[config.mk]
export PLATFORM = ihp-sg13g2
export DESIGN_NAME = mc_controller
export DESIGN_NICKNAME = d
export VERILOG_FILES = /design/src/rtl/ctrl_pkg.sv /design/src/rtl/ctrl_decode.sv /design/src/rtl/mc_controller.sv
export SDC_FILE = /design/constraint.sdc
export NUM_CORES = 1
export LEC_CHECK = 0
export BUFFER_PORTS_ARGS = -buffer_cell sg13g2_buf_2
export CAP_MARGIN = 20
export CORE_ASPECT_RATIO = 0.8
export CORE_MARGIN = 35
export CORE_UTILIZATION = 30
export DETAILED_ROUTE_END_ITERATION = 6
export GPL_ROUTABILITY_DRIVEN = 0
export PLACE_DENSITY_LB_ADDON = 0.08
export SYNTH_ARGS = -nofsm -noshare
export SYNTH_HDL_FRONTEND = slang
export SYNTH_SLANG_ARGS = --single-unit
[constraint.sdc]
create_clock -name clk -period 1.3 [get_ports clk]
set_input_delay 0.195 -clock clk [delete_from_list [all_inputs] [get_ports clk]]
set_output_delay 0.195 -clock clk [all_outputs]
set_load 0.02 [all_outputs]
[src/rtl/ctrl_pkg.sv]
// Shared opcode, ALU-function, next-PC and state definitions for the multi-cycle controller.
package ctrl_pkg;

  localparam logic [5:0] OP_RTYPE = 6'b000000;
  localparam logic [5:0] OP_JRRT  = 6'b000001;
  localparam logic [5:0] OP_J     = 6'b000010;
  localparam logic [5:0] OP_JAL   = 6'b000011;
  localparam logic [5:0] OP_BEQ   = 6'b000100;
  localparam logic [5:0] OP_BNE   = 6'b000101;
  localparam logic [5:0] OP_ADDI  = 6'b001000;
  localparam logic [5:0] OP_SLTI  = 6'b001010;
  localparam logic [5:0] OP_ANDI  = 6'b001100;
  localparam logic [5:0] OP_ORI   = 6'b001101;
  localparam logic [5:0] OP_LW    = 6'b100011;
  localparam logic [5:0] OP_SW    = 6'b101011;
  localparam logic [5:0] OP_HALT  = 6'b111111;

  localparam logic [5:0] FN_JR    = 6'b001000;

  localparam logic [5:0] ALU_NOP  = 6'b000000;
  localparam logic [5:0] ALU_ADD  = 6'b100000;
  localparam logic [5:0] ALU_SUB  = 6'b100010;
  localparam logic [5:0] ALU_AND  = 6'b100100;
  localparam logic [5:0] ALU_OR   = 6'b100101;
  localparam logic [5:0] ALU_SLT  = 6'b101010;

  localparam logic [1:0] CP_PC4    = 2'b00;
  localparam logic [1:0] CP_REG    = 2'b01;
  localparam logic [1:0] CP_JUMP   = 2'b10;
  localparam logic [1:0] CP_BRANCH = 2'b11;

  typedef enum logic [2:0] {
    ST_HALT   = 3'd0,
    ST_FETCH  = 3'd1,
    ST_DECODE = 3'd2,
    ST_EXEC   = 3'd3,
    ST_MEM    = 3'd4,
    ST_WB     = 3'd5,
    ST_PCUP   = 3'd6
  } state_t;

endpackage

[src/rtl/ctrl_decode.sv]
// Combinational instruction decode: datapath controls plus the class flags the sequencer needs.
module ctrl_decode
  import ctrl_pkg::*;
(
  input  logic [5:0] opecode,
  input  logic [5:0] funct,
  input  logic       zflag,
  output logic [5:0] alu_func,
  output logic       reorim,
  output logic [1:0] cp_type,
  output logic       jrorrt,
  output logic       enbranch,
  output logic       is_mem,
  output logic       is_store,
  output logic       writes_reg,
  output logic       writes_lr
);

  always_comb begin
    alu_func   = ALU_NOP;
    reorim     = 1'b0;
    cp_type    = CP_PC4;
    writes_reg = 1'b0;
    case (opecode)
      OP_RTYPE: begin
        alu_func   = funct;
        writes_reg = (funct != FN_JR);
        if (funct == FN_JR) cp_type = CP_REG;
      end
      OP_ADDI, OP_LW: begin
        alu_func   = ALU_ADD;
        reorim     = 1'b1;
        writes_reg = 1'b1;
      end
      OP_SW: begin
        alu_func = ALU_ADD;
        reorim   = 1'b1;
      end
      OP_ANDI: begin
        alu_func   = ALU_AND;
        reorim     = 1'b1;
        writes_reg = 1'b1;
      end
      OP_ORI: begin
        alu_func   = ALU_OR;
        reorim     = 1'b1;
        writes_reg = 1'b1;
      end
      OP_SLTI: begin
        alu_func   = ALU_SLT;
        reorim     = 1'b1;
        writes_reg = 1'b1;
      end
      OP_BEQ, OP_BNE: begin
        alu_func = ALU_SUB;
        cp_type  = CP_BRANCH;
      end
      OP_J, OP_JAL: cp_type = CP_JUMP;
      OP_HALT:      cp_type = CP_REG;
      default: ;
    endcase
  end

  // bne is beq with opecode[0] set, so one xor covers both branch senses
  assign enbranch  = zflag ^ opecode[0];
  assign jrorrt    = (opecode == OP_JRRT);
  assign is_mem    = (opecode == OP_LW) || (opecode == OP_SW);
  assign is_store  = (opecode == OP_SW);
  assign writes_lr = (opecode == OP_JAL);

endmodule

[src/rtl/mc_controller.sv]
// Multi-cycle instruction sequencer with registered write/memory strobes.
// Optional retired-instruction counter enabled by MC_CONTROLLER_RETIRE_CNT_EN.
//
// state  | meaning
// HALT   | idle, waits for opecode 000000 to start
// FETCH  | instruction fetch
// DECODE | decode; opecode 111111 halts here
// EXEC   | ALU, held EXEC_CYCLES cycles by down-counter
// MEM    | lw/sw access, waits for mem_ready
// WB     | register / link-register write
// PCUP   | PC update
module mc_controller
  import ctrl_pkg::*;
#(
  parameter int EXEC_CYCLES = 1,
  parameter int CNT_W       = 4,
  parameter int ICNT_W      = 32
) (
  input  logic              clk,
  input  logic              rstn,
  input  logic [5:0]        opecode,
  input  logic [5:0]        funct,
  input  logic              zflag,
  input  logic              mem_ready,
  output logic [5:0]        alu_func,
  output logic              reorim,
  output logic [1:0]        cp_type,
  output logic              jrorrt,
  output logic              enbranch,
  output logic              write_reg,
  output logic              write_lr,
  output logic              write_pc,
  output logic              mem_req,
  output logic              mem_we,
  output logic              busy
`ifdef MC_CONTROLLER_RETIRE_CNT_EN
  ,
  output logic [ICNT_W-1:0] retired
`endif
);

  if ((2 ** CNT_W) < EXEC_CYCLES || EXEC_CYCLES < 1 || ICNT_W < 1) begin : g_param_err
    $error("mc_controller: illegal EXEC_CYCLES/CNT_W/ICNT_W combination");
  end

  localparam logic [CNT_W-1:0] EXEC_LOAD = CNT_W'(EXEC_CYCLES - 1);

  state_t           state_q, state_d;
  logic [CNT_W-1:0] cnt_q;
  logic             is_mem, is_store, writes_reg, writes_lr;

  ctrl_decode u_decode (
    .opecode    (opecode),
    .funct      (funct),
    .zflag      (zflag),
    .alu_func   (alu_func),
    .reorim     (reorim),
    .cp_type    (cp_type),
    .jrorrt     (jrorrt),
    .enbranch   (enbranch),
    .is_mem     (is_mem),
    .is_store   (is_store),
    .writes_reg (writes_reg),
    .writes_lr  (writes_lr)
  );

  always_comb begin
    state_d = state_q;
    case (state_q)
      ST_HALT:   if (opecode == OP_RTYPE) state_d = ST_FETCH;
      ST_FETCH:  state_d = ST_DECODE;
      ST_DECODE: state_d = (opecode == OP_HALT) ? ST_HALT : ST_EXEC;
      ST_EXEC:   if (cnt_q == '0) state_d = is_mem ? ST_MEM : ST_WB;
      ST_MEM:    if (mem_ready) state_d = ST_WB;
      ST_WB:     state_d = ST_PCUP;
      ST_PCUP:   state_d = ST_FETCH;
      default:   state_d = ST_HALT;
    endcase
  end

  always_ff @(posedge clk or negedge rstn) begin
    if (!rstn) begin
      state_q <= ST_HALT;
      cnt_q   <= '0;
    end else begin
      state_q <= state_d;
      if (state_q == ST_DECODE)
        cnt_q <= EXEC_LOAD;
      else if (state_q == ST_EXEC && cnt_q != '0)
        cnt_q <= cnt_q - 1'b1;
    end
  end

  // Strobes are registered from the next state so each is a clean flop output
  // that is high exactly while the FSM sits in the corresponding state.
  always_ff @(posedge clk or negedge rstn) begin
    if (!rstn) begin
      mem_req   <= 1'b0;
      mem_we    <= 1'b0;
      write_reg <= 1'b0;
      write_lr  <= 1'b0;
      write_pc  <= 1'b0;
    end else begin
      mem_req   <= (state_d == ST_MEM);
      mem_we    <= (state_d == ST_MEM) && is_store;
      write_reg <= (state_d == ST_WB) && writes_reg;
      write_lr  <= (state_d == ST_WB) && writes_lr;
      write_pc  <= (state_d == ST_PCUP);
    end
  end

  assign busy = (state_q != ST_HALT);

`ifdef MC_CONTROLLER_RETIRE_CNT_EN
  always_ff @(posedge clk or negedge rstn) begin
    if (!rstn)
      retired <= '0;
    else if (state_q == ST_PCUP)
      retired <= retired + 1'b1;
  end
`endif

endmodule

# ---- Word level (Yosys, flattened, before mapping)
# Cells that the tools add are included.
dict set report classes {
  add_sub_neg 1
  n_eq_ne 23
  muxes 13
  bitwise 1
  reduce_logical 16
}
# op n
set ops {}
lappend ops {{$pmux 6 s6} 1}
lappend ops {{$eq 6x4->1 const B} 5}
lappend ops {{$pmux 3 s7} 1}
lappend ops {{$eq 3x3->1 const B} 6}
lappend ops {{$eq 6x6->1 const B} 3}
lappend ops {{$eq 6x2->1 const B} 2}
lappend ops {{$eq 6x3->1 const B} 2}
lappend ops {{$mux 3} 3}
lappend ops {{$mux 4} 2}
lappend ops {{$pmux 2 s4} 1}
lappend ops {{$eq 3x2->1 const B} 2}
lappend ops {{$eq 6x1->1 const B} 1}
lappend ops {{$logic_not 6->1} 1}
lappend ops {{$ne 6x4->1 const B} 1}
lappend ops {{$reduce_or 6->1} 1}
lappend ops {{$reduce_or 5->1} 1}
lappend ops {{$logic_and 1x1->1} 4}
lappend ops {{$logic_not 4->1} 1}
lappend ops {{$reduce_bool 4->1} 1}
lappend ops {{$reduce_or 2->1} 2}
lappend ops {{$sub 4x1->4 const B} 1}
lappend ops {{$eq 3x1->1 const B} 1}
lappend ops {{$logic_not 3->1} 1}
lappend ops {{$mux 1} 3}
lappend ops {{other kinds (7)} 7}
dict set report word_totals {
  regBits 12
  in_bits 16
  out_inout_bits 17
  word_cells 61
}

# ---- Longest topological paths before layout
# Gate-level depths: netlist of run 1.
dict set report depth {
  word_depth 7
  mapped_depth 5
  depth_no_buf 4
}

# ---- Hierarchy
# A second synthesis of run 1 with hierarchy kept.
dict set report hier_totals {
  hier_cells 113
  hier_area_um2 1622.0
}
# module instances cells_each area_per_inst_um2 seq_area_each_um2
set by_module_without_submodules {}
lappend by_module_without_submodules {mc_controller 1 58 1034.1 587.9}
lappend by_module_without_submodules {ctrl_decode 1 55 587.9 0.0}

# ---- Worst setup path after synthesis of run 1
# No wires, ideal clock.
dict set report synth_path {
  path_kind {input -> output}
  from {in opecode[2]}
  to {out alu_func[5]}
  arrival_time_ns 0.908
  required_time_ns 1.105
  setup_slack_ns 0.197
  stages 5
  n_path_buf 1
  cell_sequence {buf_2 > mux2_1 > or3_1 > nand3_1 > a21o_1}
}
dict set report synth_between {
  elab_chain_cells 3
  word_cells_on_any_way 12
  classes_between {eq/ne: 8; mux: 1; reduce/logical: 3}
}
# element line_no
set synth_rtl {}
lappend synth_rtl {{start, declared} mc_controller.sv:21} ;# input logic [5:0] opecode,
lappend synth_rtl {{$eq 6x6->1 (tied with other cells)} ctrl_decode.sv:24} ;# case (opecode)
lappend synth_rtl {{$reduce_or 3->1 (no line) or $reduce_or 2->1 (tied branches)} n/a}
lappend synth_rtl {{$pmux 6 s6 (*)} ctrl_decode.sv:24}
lappend synth_rtl {{end, declared} mc_controller.sv:25} ;# output logic [5:0] alu_func,
# Every way passes the cells marked *; elsewhere a longest branch is shown, timed or not.

# ---- Worst setup path after layout of run 1
dict set report layout_path {
  from {reg cnt_q[0]}
  to {reg mem_we}
}
dict set report layout_between {
  elab_chain_cells 5
}
# element line_no
set layout_rtl {}
lappend layout_rtl {{start, declared} mc_controller.sv:49} ;# logic [CNT_W-1:0] cnt_q;
lappend layout_rtl {{start signal, assigned} mc_controller.sv:90} ;# cnt_q <= cnt_q - 1'b1;
lappend layout_rtl {{$logic_not 4->1} mc_controller.sv:73} ;# ST_EXEC: if (cnt_q == '0) state_d = is_mem ? ST_MEM : ST_WB;
lappend layout_rtl {{$mux 3} mc_controller.sv:73}
lappend layout_rtl {{$pmux 3 s7} mc_controller.sv:69} ;# case (state_q)
lappend layout_rtl {{$eq 3x3->1} mc_controller.sv:105} ;# mem_we <= (state_d == ST_MEM) && is_store;
lappend layout_rtl {{$logic_and 1x1->1} mc_controller.sv:105}
lappend layout_rtl {{end signal, assigned} mc_controller.sv:105}
lappend layout_rtl {{end, declared} mc_controller.sv:34} ;# output logic mem_we,
# Every way passes these cells.
# A chain may end at the register's enable or synchronous reset.

==> impl_metrics.csv, run 1 <==
group,metric,value,unit
route,wl_per_cell,27.2,um
clock_tree,cts_buffers,3,
floorplan,start_util,32.1,%
layout,num-nets-final,164,
layout,largest-register,"cnt_q",
logic_synthesis,synth_top_area_share,37.6,%
clock_tree,cts.path.max_buffers,2,
clock_tree,tritoncts,"done",
logic_synthesis,synthCells,110,
global_routing,grtUsageTotal,2.61,%
layout,top_regs,"cnt_q: 4 flops, state_q: 3 flops",
clock_tree,clkTransAtPathRegs,40,ps
timing,skew,3.87,ps
route,vias,895,
layout,largest_reg_flops,4,
layout,stdcell_count,146,
route,dr.pass1.iters,4,
floorplan,ioPinCount,33,
floorplan,die_y,135,um
critical_path,crit_arrival,1130,ps
global_routing,first_global_vias,930,
critical_path,cp-start-kind,"flop",
layout,insertedDiodeCount,0,
timing,fanout_violations,0,
route,drtAntennaViolNets,0,
timing,fin_crit_sh,84.4,%
floorplan,tapCellCount,0,
timing,timing.slew.headroom,90.2,%
critical_path,critPathRequiredTime,1330,ps
logic_synthesis,synth_area_leaders,"dfrbpq_1 38%, nor3_1 5.8%, nor4_2 4.2%",
layout,fill_cells,333,
timing,setup_violations,0,
global_routing,grt-ovfl-total,0,
critical_path,path_cells,"nor4_2, nand3_1, and2_1, nor4_2",
critical_path,crit_slowest_cell,"nor4_2",
power_and_ir_drop,power.density,581,nW/um2
global_routing,grt_pass1_wl,5790,um
global_routing,grt_max_degree,9,
outcome,status,"completed",
logic_synthesis,synth-seq-area-share,37.6,%
floorplan,dieArea,20300,um2
floorplan,coreArea,4880,um2
place,place_hpwl,3450,um
clock_tree,postCtsSetupBuffers,0,
timing,worst_pin_slew,246,ps
logic_synthesis,synth-main-ff-cell,"dfrbpq_1",
timing,fin_tns_setup,0,ps
logic_synthesis,synth_nets,126,
critical_path,worst-setup-path-type,"reg -> reg",
route,dr_wl_metal4,18,um
route,drt-metal2-wl,2050,um
timing,rsz0062_at_grt,"no",
route,drc,0,
critical_path,cp_common_cell,"nor4_2",
timing,period_needed,1100,ps
floorplan,rows,16,
global_routing,antenna_found_initial,0,
critical_path,cp-end-kind,"flop",
timing,fmax,912,MHz
layout,drive_above_1_share,26.7,%
clock_tree,cts_hold_buf,0,
route,wl,3970,um
layout,final_cell_mix,"32 x buf_2, 12 x dfrbpq_1, 10 x nor3_1",
route,via_per_inst,6.13,
logic_synthesis,avgSynthCellArea,14.2,um2
clock_tree,clock-root-buffer,"buf_4",
logic_synthesis,yosys.area.top_type,"dfrbpq_1",
critical_path,max_stage_delay,260,ps
power_and_ir_drop,vdd_drop_max,4.27,mV
layout,area_growth,21.1,%
clock_tree,clkSinkCount,12,
route,drt_iter0_drc,45,
logic_synthesis,synth.distinct_cells,27,
timing,hold_violations,0,
logic_synthesis,synth_warnings,1,
place,io_buffers,32,
route,wl_metal3,1900,um
min_path,min_path_type,"in -> async",
power_and_ir_drop,leakagePower,192,nW
power_and_ir_drop,finalPower,1.10,mW
layout,final_common_cell,"buf_2",
clock_tree,clock_latency,170,ps
critical_path,critPathMaxFanout,5,
clock_tree,post_cts_resized,0,
route,highest_layer,"Metal4",
clock_tree,h-tree-depth,1,
timing,report.final.slew_viol_count,0,
job,max_cap_viol_count,0,
floorplan,die_w,151,um
logic_synthesis,synth_area,1560,um2
place,dp_cells,143,
logic_synthesis,ys_seq_elements,12,
[layer usage]
layer / global-route usage (%) / up-vias
Metal1: - / 481
Metal2: 5.93 / 409
Metal3: 4.64 / 5
Metal4: 0 / 0
Metal5: 0 / -
[final timing paths]
kind	startpoint	to	slack (ps)	cells after the start
worst min register to register	cnt_q[3]$_DFFE_PN0P_	cnt_q[3]$_DFFE_PN0P_	310	2
worst max register to register	cnt_q[0]$_DFFE_PN0P_	mem_we$_DFF_PN0_	200	4
worst min-delay path	rstn	cnt_q[3]$_DFFE_PN0P_	230	1
worst max-delay path	cnt_q[0]$_DFFE_PN0P_	mem_we$_DFF_PN0_	200	4
min in group clk	opecode[1]	write_lr$_DFF_PN0_	250	3
max in group asynchronous	rstn	mem_we$_DFF_PN0_	790	2
[metrics by stage]
step           hold WS, ps  setup slack (ps)  util (%)  instance area, um2
6_report               228               203      38.8                1890
2_1_floorplan          267               197         -                1560
5_1_grt                221               100      38.8                1890
4_1_cts                225               195      38.8                1890
3_3_place_gp           299               198      37.9                1850
3_5_place_dp           294               204      37.9                1850
[critical path, delay by kind of cell (launching register included)]
family	cells	cell delay, ps
flip-flops	1	210
AND/OR/NAND/NOR	4	740
[logic make-up (layout without fill, tap and decap cells)]
| logic type | count (synthesis) | count (layout) | synth area share [%] |
|---|---|---|---|
| AOI/OAI and AO/OA | 23 | 23 | 15.8 |
| xor gates and xnor gates | 2 | 2 | 1.86 |
| buffers and inverters | 13 | 49 | 5.92 |
| DFF | 12 | 12 | 37.6 |
| muxes | 1 | 1 | 1.16 |
| and+or+nand+nor | 59 | 59 | 37.7 |
[cell usage after synthesis, drive strengths merged (5+ instances only)]
master and count:
a21o 5, a21oi 6, and2 5, and3 5, buf 6, dfrbpq 12
inv 7, nand2 5, nand3 6, nor2 7, nor3 10, nor4 7
o21ai 7
[cell type report]
| class | instances | area [um2] | area share (%) |
|---|---|---|---|
| clock buffers | 3 | 43.5 | 2.30 |
| repair buffers | 39 | 341 | 18.0 |
| inverters | 7 | 38.1 | 2.01 |
| flip-flops and latches | 12 | 588 | 31.0 |
| multi-input cells | 85 | 884 | 46.6 |
[report_power, final]
group / internal [mW] / switching (mW)
Clock: 0.0848 / 0.0741
Sequential: 0.587 / 0.0342
Combinational: 0.119 / 0.201
Total: 0.791 / 0.310
No activity file was read; power rests on OpenSTA's default activity.
==> run 2: changes to the inputs <==
clock period = 1.03 ns   (was 1.3 ns; I/O delays follow)
==> impl_metrics.csv, run 2 (synthesis results as in run 1) <==
group,metric,value,unit
floorplan,dieArea,20300,um2
layout,insertedDiodeCount,0,
timing,timing.slew.headroom,91.6,%
route,vias,934,
critical_path,critPathLaunch,"cnt_q[0]$_DFFE_PN0P_",
layout,top_regs,"cnt_q: 4 flops, state_q: 3 flops",
critical_path,cp-start-kind,"flop",
route,via_per_inst,5.63,
layout,drive_above_1_share,30.1,%
global_routing,grt-ovfl-total,0,
layout,fill_cells,332,
timing,fanout_violations,0,
clock_tree,clock-root-buffer,"buf_4",
floorplan,tapCellCount,0,
route,dr_wl_metal4,17,um
clock_tree,tritoncts,"done",
floorplan,die_w,151,um
global_routing,first_global_vias,982,
place,place_hpwl,3660,um
timing,fmax,1010,MHz
floorplan,start_util,32.1,%
timing,fin_crit_sh,96.2,%
layout,num-nets-final,184,
place,dp_cells,156,
timing,period_needed,991,ps
layout,area_growth,33.9,%
critical_path,cp-end-kind,"flop",
floorplan,coreArea,4880,um2
global_routing,grt.metal3_usage,4.99,%
route,wl_per_cell,25.9,um
layout,register_area,588,um2
layout,multi_input_area,918,um2
timing,setup_violations,0,
timing,report.final.slew_viol_count,0,
job,max_cap_viol_count,0,
min_path,min_path_type,"in -> async",
timing,hold_ws,186,ps
power_and_ir_drop,vdd_drop_max,3.85,mV
timing,skew,4.88,ps
route,drc,0,
critical_path,worst-setup-path-type,"reg -> reg",
layout,final_common_cell,"buf_2",
timing,worst_pin_slew,211,ps
critical_path,critPathMaxFanout,4,
global_routing,grt.metal4_usage,0,%
outcome,status,"completed",
global_routing,antenna_found_initial,0,
layout,largest-register,"cnt_q",
clock_tree,clock_latency,170,ps
timing,hold_violations,0,
route,drtAntennaViolNets,0,
clock_tree,cts_buffers,3,
floorplan,ioPinCount,33,
layout,largest_reg_flops,4,
critical_path,r2r_start,"cnt_q[0]$_DFFE_PN0P_",
global_routing,busiest_layer,"Metal2",
clock_tree,clkTransAtPathRegs,50,ps
global_routing,grt_max_degree,9,
critical_path,critPathRequiredTime,1050,ps
clock_tree,cts.path.max_buffers,2,
power_and_ir_drop,leakagePower,179,nW
route,drt-metal2-wl,2310,um
floorplan,rows,16,
timing,rsz0062_at_grt,"yes",
clock_tree,h-tree-depth,1,
global_routing,grtUsageTotal,2.85,%
place,io_buffers,32,
layout,final_cell_mix,"34 x buf_2, 24 x buf_1, 12 x dfrbpq_1",
clock_tree,clkSinkCount,12,
global_routing,grt_use_metal2,6.55,%
clock_tree,cts_hold_buf,0,
critical_path,crit_arrival,1010,ps
route,wl_metal3,1980,um
route,wl,4300,um
layout,stdcell_count,166,
floorplan,die_y,135,um
global_routing,grt_pass1_wl,6290,um
route,drt_iter0_drc,37,
power_and_ir_drop,power.density,699,nW/um2
route,dr.pass1.iters,4,
-- run 2: timing repair --
action | CTS | global route
setup endpoints to repair | 2 | 8
pin swaps | 1 | 8
setup buffers | 1 | 6
resized for setup | 1 | 10
-- run 2: worst max-delay path, cell delays in order (launching register included) --
cell and delay (ps):
dfrbpq_1 190, nor4_2 220, nand3_1 180, buf_1 120, a221oi_1 130
-- run 2: cell type report --
class	instances	area share [%]
Sequential cell	12	28.1
Inverter	7	1.82
Multi-Input combinational cell	85	43.8
Clock buffer	3	2.08
Timing Repair Buffer	59	24.2
-- run 2: final timing paths --
check                                  endpoint  slack (ps)  cells past startpoint
setup reg to reg             write_lr$_DFF_PN0_          40                      4
max in group asynchronous   write_reg$_DFF_PN0_         640                      2
hold reg to reg            cnt_q[3]$_DFFE_PN0P_         300                      2
setup / recovery             write_lr$_DFF_PN0_          40                      4
hold / removal             cnt_q[0]$_DFFE_PN0P_         190                      1
min in group clk             write_lr$_DFF_PN0_         210                      3
-- run 2: power breakdown --
group          switching, mW  internal [mW]
Combinational          0.273          0.197
Sequential            0.0547          0.741
Clock                 0.0924          0.107
Total                  0.420           1.04
-- run 2: stage by stage --
step	worst slack, ps	utilization, %	TNS [ps]	cell area (um2)	power, mW
finish	39.5	42.9	0	2090	1.46
global route	-13.4	42.9	-17.0	2090	1.55
CTS	15.6	41.1	0	2000	1.45
detailed placement	-1.35	39.9	-1.35	1950	1.24
global placement	19.8	39.9	0	1950	1.24
floorplan	7.86	-	0	1560	1.05
-- run 2: per-layer routing --
| layer | share of wire [%] | up-vias |
|---|---|---|
| Metal5 | 0 | - |
| Metal4 | 0.40 | 0 |
| Metal2 | 54 | 403 |
| Metal1 | - | 519 |
| Metal3 | 46 | 12 |
==> run 3: changes to the inputs <==
CORE_AREA = 35 35 98 101   (was not set)
CORE_ASPECT_RATIO = not set   (was 0.8)
CORE_MARGIN = not set   (was 35)
CORE_UTILIZATION = not set   (was 30)
DIE_AREA = 0 0 133 136   (was not set)
==> impl_metrics.csv, run 3 (synthesis results as in run 1) <==
group,metric,value,unit
outcome,status,"completed",
floorplan,coreArea,3800,um2
route,wl,4110,um
clock_tree,clock-root-buffer,"buf_2",
power_and_ir_drop,comb_power_share,32.5,%
route,drt_iter0_drc,60,
layout,final_common_cell,"buf_2",
power_and_ir_drop,pwr-share-seq,57.0,%
place,place_ws,43.7,ps
critical_path,worst-setup-path-type,"in -> out",
critical_path,max_stage_delay,160,ps
layout,multi_input_area,884,um2
timing,rsz0062_at_grt,"no",
clock_tree,cts.path.max_buffers,2,
route,vias,951,
timing,setup_violations,0,
floorplan,die_y,136,um
timing,fmax,1020,MHz
global_routing,first_global_vias,938,
min_path,min_path_type,"in -> reg",
power_and_ir_drop,swShare,29.2,%
clock_tree,postCtsSetupBuffers,0,
power_and_ir_drop,power.density,700,nW/um2
timing,timing.slew.headroom,92.1,%
timing,fin_crit_sh,95.4,%
layout,final_cell_mix,"38 x buf_2, 18 x buf_1, 10 x nor3_1, 10 x dfrbpq_1",
floorplan,dieArea,18100,um2
place,io_buffers,32,
place,place_hpwl,3520,um
power_and_ir_drop,vdd_drop_max,4.18,mV
critical_path,cp-start-kind,"input pin",
critical_path,crit_slowest_cell,"mux2_1",
floorplan,start_util,41.1,%
critical_path,critPathMaxFanout,7,
layout,num-nets-final,178,
job,max_cap_viol_count,0,
global_routing,grt_pass1_wl,6090,um
power_and_ir_drop,p_int,0.986,mW
clock_tree,cts_buffers,3,
critical_path,crit_arrival,830,ps
timing,fanout_violations,0,
clock_tree,clkSinkCount,12,
floorplan,die_w,133,um
timing,hold_violations,0,
critical_path,critical_path_buf_inv_count,2,
route,dr.pass1.iters,4,
route,via_per_inst,5.94,
layout,top_regs,"cnt_q: 4 flops, state_q: 3 flops",
critical_path,critPathRequiredTime,880,ps
layout,area_growth,27.1,%
route,drc,0,
layout,largest_reg_flops,4,
global_routing,grtUsageTotal,2.99,%
power_and_ir_drop,pwr-share-clk,10.5,%
route,drtAntennaViolNets,0,
critical_path,r2r_start,"cnt_q[0]$_DFFE_PN0P_",
clock_tree,tritoncts,"done",
clock_tree,h-tree-depth,1,
layout,largest-register,"cnt_q",
timing,skew,3.22,ps
power_and_ir_drop,p_sw,0.406,mW
critical_path,cp_top_family,"buffers and inverters",
critical_path,critPathLaunch,"opecode[2]",
clock_tree,clkTransAtPathRegs,60,ps
timing,setup_ws,47.8,ps
timing,period_needed,982,ps
critical_path,path_cells,"buf_2, mux2_1, or3_1, nand3_1, a21o_1, buf_2",
critical_path,cp_common_cell,"buf_2",
layout,fill_cells,229,
timing,report.final.slew_viol_count,0,
min_path,holdCritStartpoint,"opecode[1]",
global_routing,grt_max_degree,9,
timing,worst_pin_slew,197,ps
layout,register_area,591,um2
layout,insertedDiodeCount,0,
clock_tree,clock_latency,160,ps
global_routing,grt-ovfl-total,0,
floorplan,tapCellCount,0,
floorplan,rows,16,
global_routing,antenna_found_initial,0,
power_and_ir_drop,leakagePower,123,nW
timing,fin_tns_setup,0,ps
layout,drive_above_1_share,27.5,%
route,wl_per_cell,25.7,um
floorplan,ioPinCount,33,
critical_path,cp-end-kind,"output port",
==> run 3: changes by cell type in the layout (fill, tap and decap cells not counted), moves of 2 or more <==
| cell | delta |
|---|---|
| buf_4 | -3 |
| nor3_2 | -2 |
| dfrbpq_2 | +2 |
| nor2_1 | +3 |
| nor2_2 | -3 |
| nor3_1 | +2 |
| buf_1 | -6 |
| buf_2 | +4 |
| nor2b_2 | -2 |
| nor2b_1 | +2 |
| dfrbpq_1 | -2 |
==> run 3: per-layer routing <==
metal / share of wire, % / wire, um / global-route usage [%]
Metal5: 0 / 0 / 0
Metal4: 2.2 / 91 / 0
Metal3: 46 / 1880 / 4.96
Metal2: 52 / 2130 / 7.28
==> run 3: through the flow <==
step | hold WS [ps] | power (mW) | std cells | util, % | area [um2]
2_1_floorplan | 252 | 1.05 | 110 | - | 1560
3_3_place_gp | 287 | 1.26 | 157 | 51.4 | 1960
3_5_place_dp | 294 | 1.26 | 157 | 51.4 | 1960
4_1_cts | 193 | 1.40 | 160 | 52.1 | 1980
5_1_grt | 206 | 1.46 | 160 | 52.3 | 1990
6_report | 193 | 1.39 | 160 | 52.3 | 1990
==> run 3: timing repair <==
item                       CTS  global route
setup endpoints to repair    0             5
resized for setup            0             3
hold buffers                 0             0
==> run 3: power by group through the flow <==
stage	Combinational, mW	Clock [mW]	Sequential, mW
floorplan	0.259	0	0.795
global placement	0.458	0	0.806
detailed placement	0.458	0	0.806
CTS	0.460	0.150	0.793
global route	0.508	0.158	0.799
finish	0.453	0.146	0.794
==> run 3: worst paths after layout <==
path,endpoint,slack (ps),cells past startpoint
setup / recovery,alu_func[5],50,6
hold / removal,write_lr$_DFF_PN0_,190,3
setup reg to reg,mem_we$_DFF_PN0_,60,4
hold reg to reg,cnt_q[3]$_DFFE_PN0P_,310,2
max in group asynchronous,write_lr$_DFF_PN0_,570,2
min in group asynchronous,cnt_q[3]$_DFFE_PN0P_,240,1
==> run 3: cell type report <==
cell class	instances	area share, %
clock buffers	3	1.37
inverters	7	1.92
multi-input cells	85	44.4
flip-flops and latches	12	29.7
repair buffers	53	22.5
==> run 3: worst register-to-register path: cells and delay by family (launching register included) <==
kind,cells,stage delay (ps)
simple gates,4,640
flops,1,200
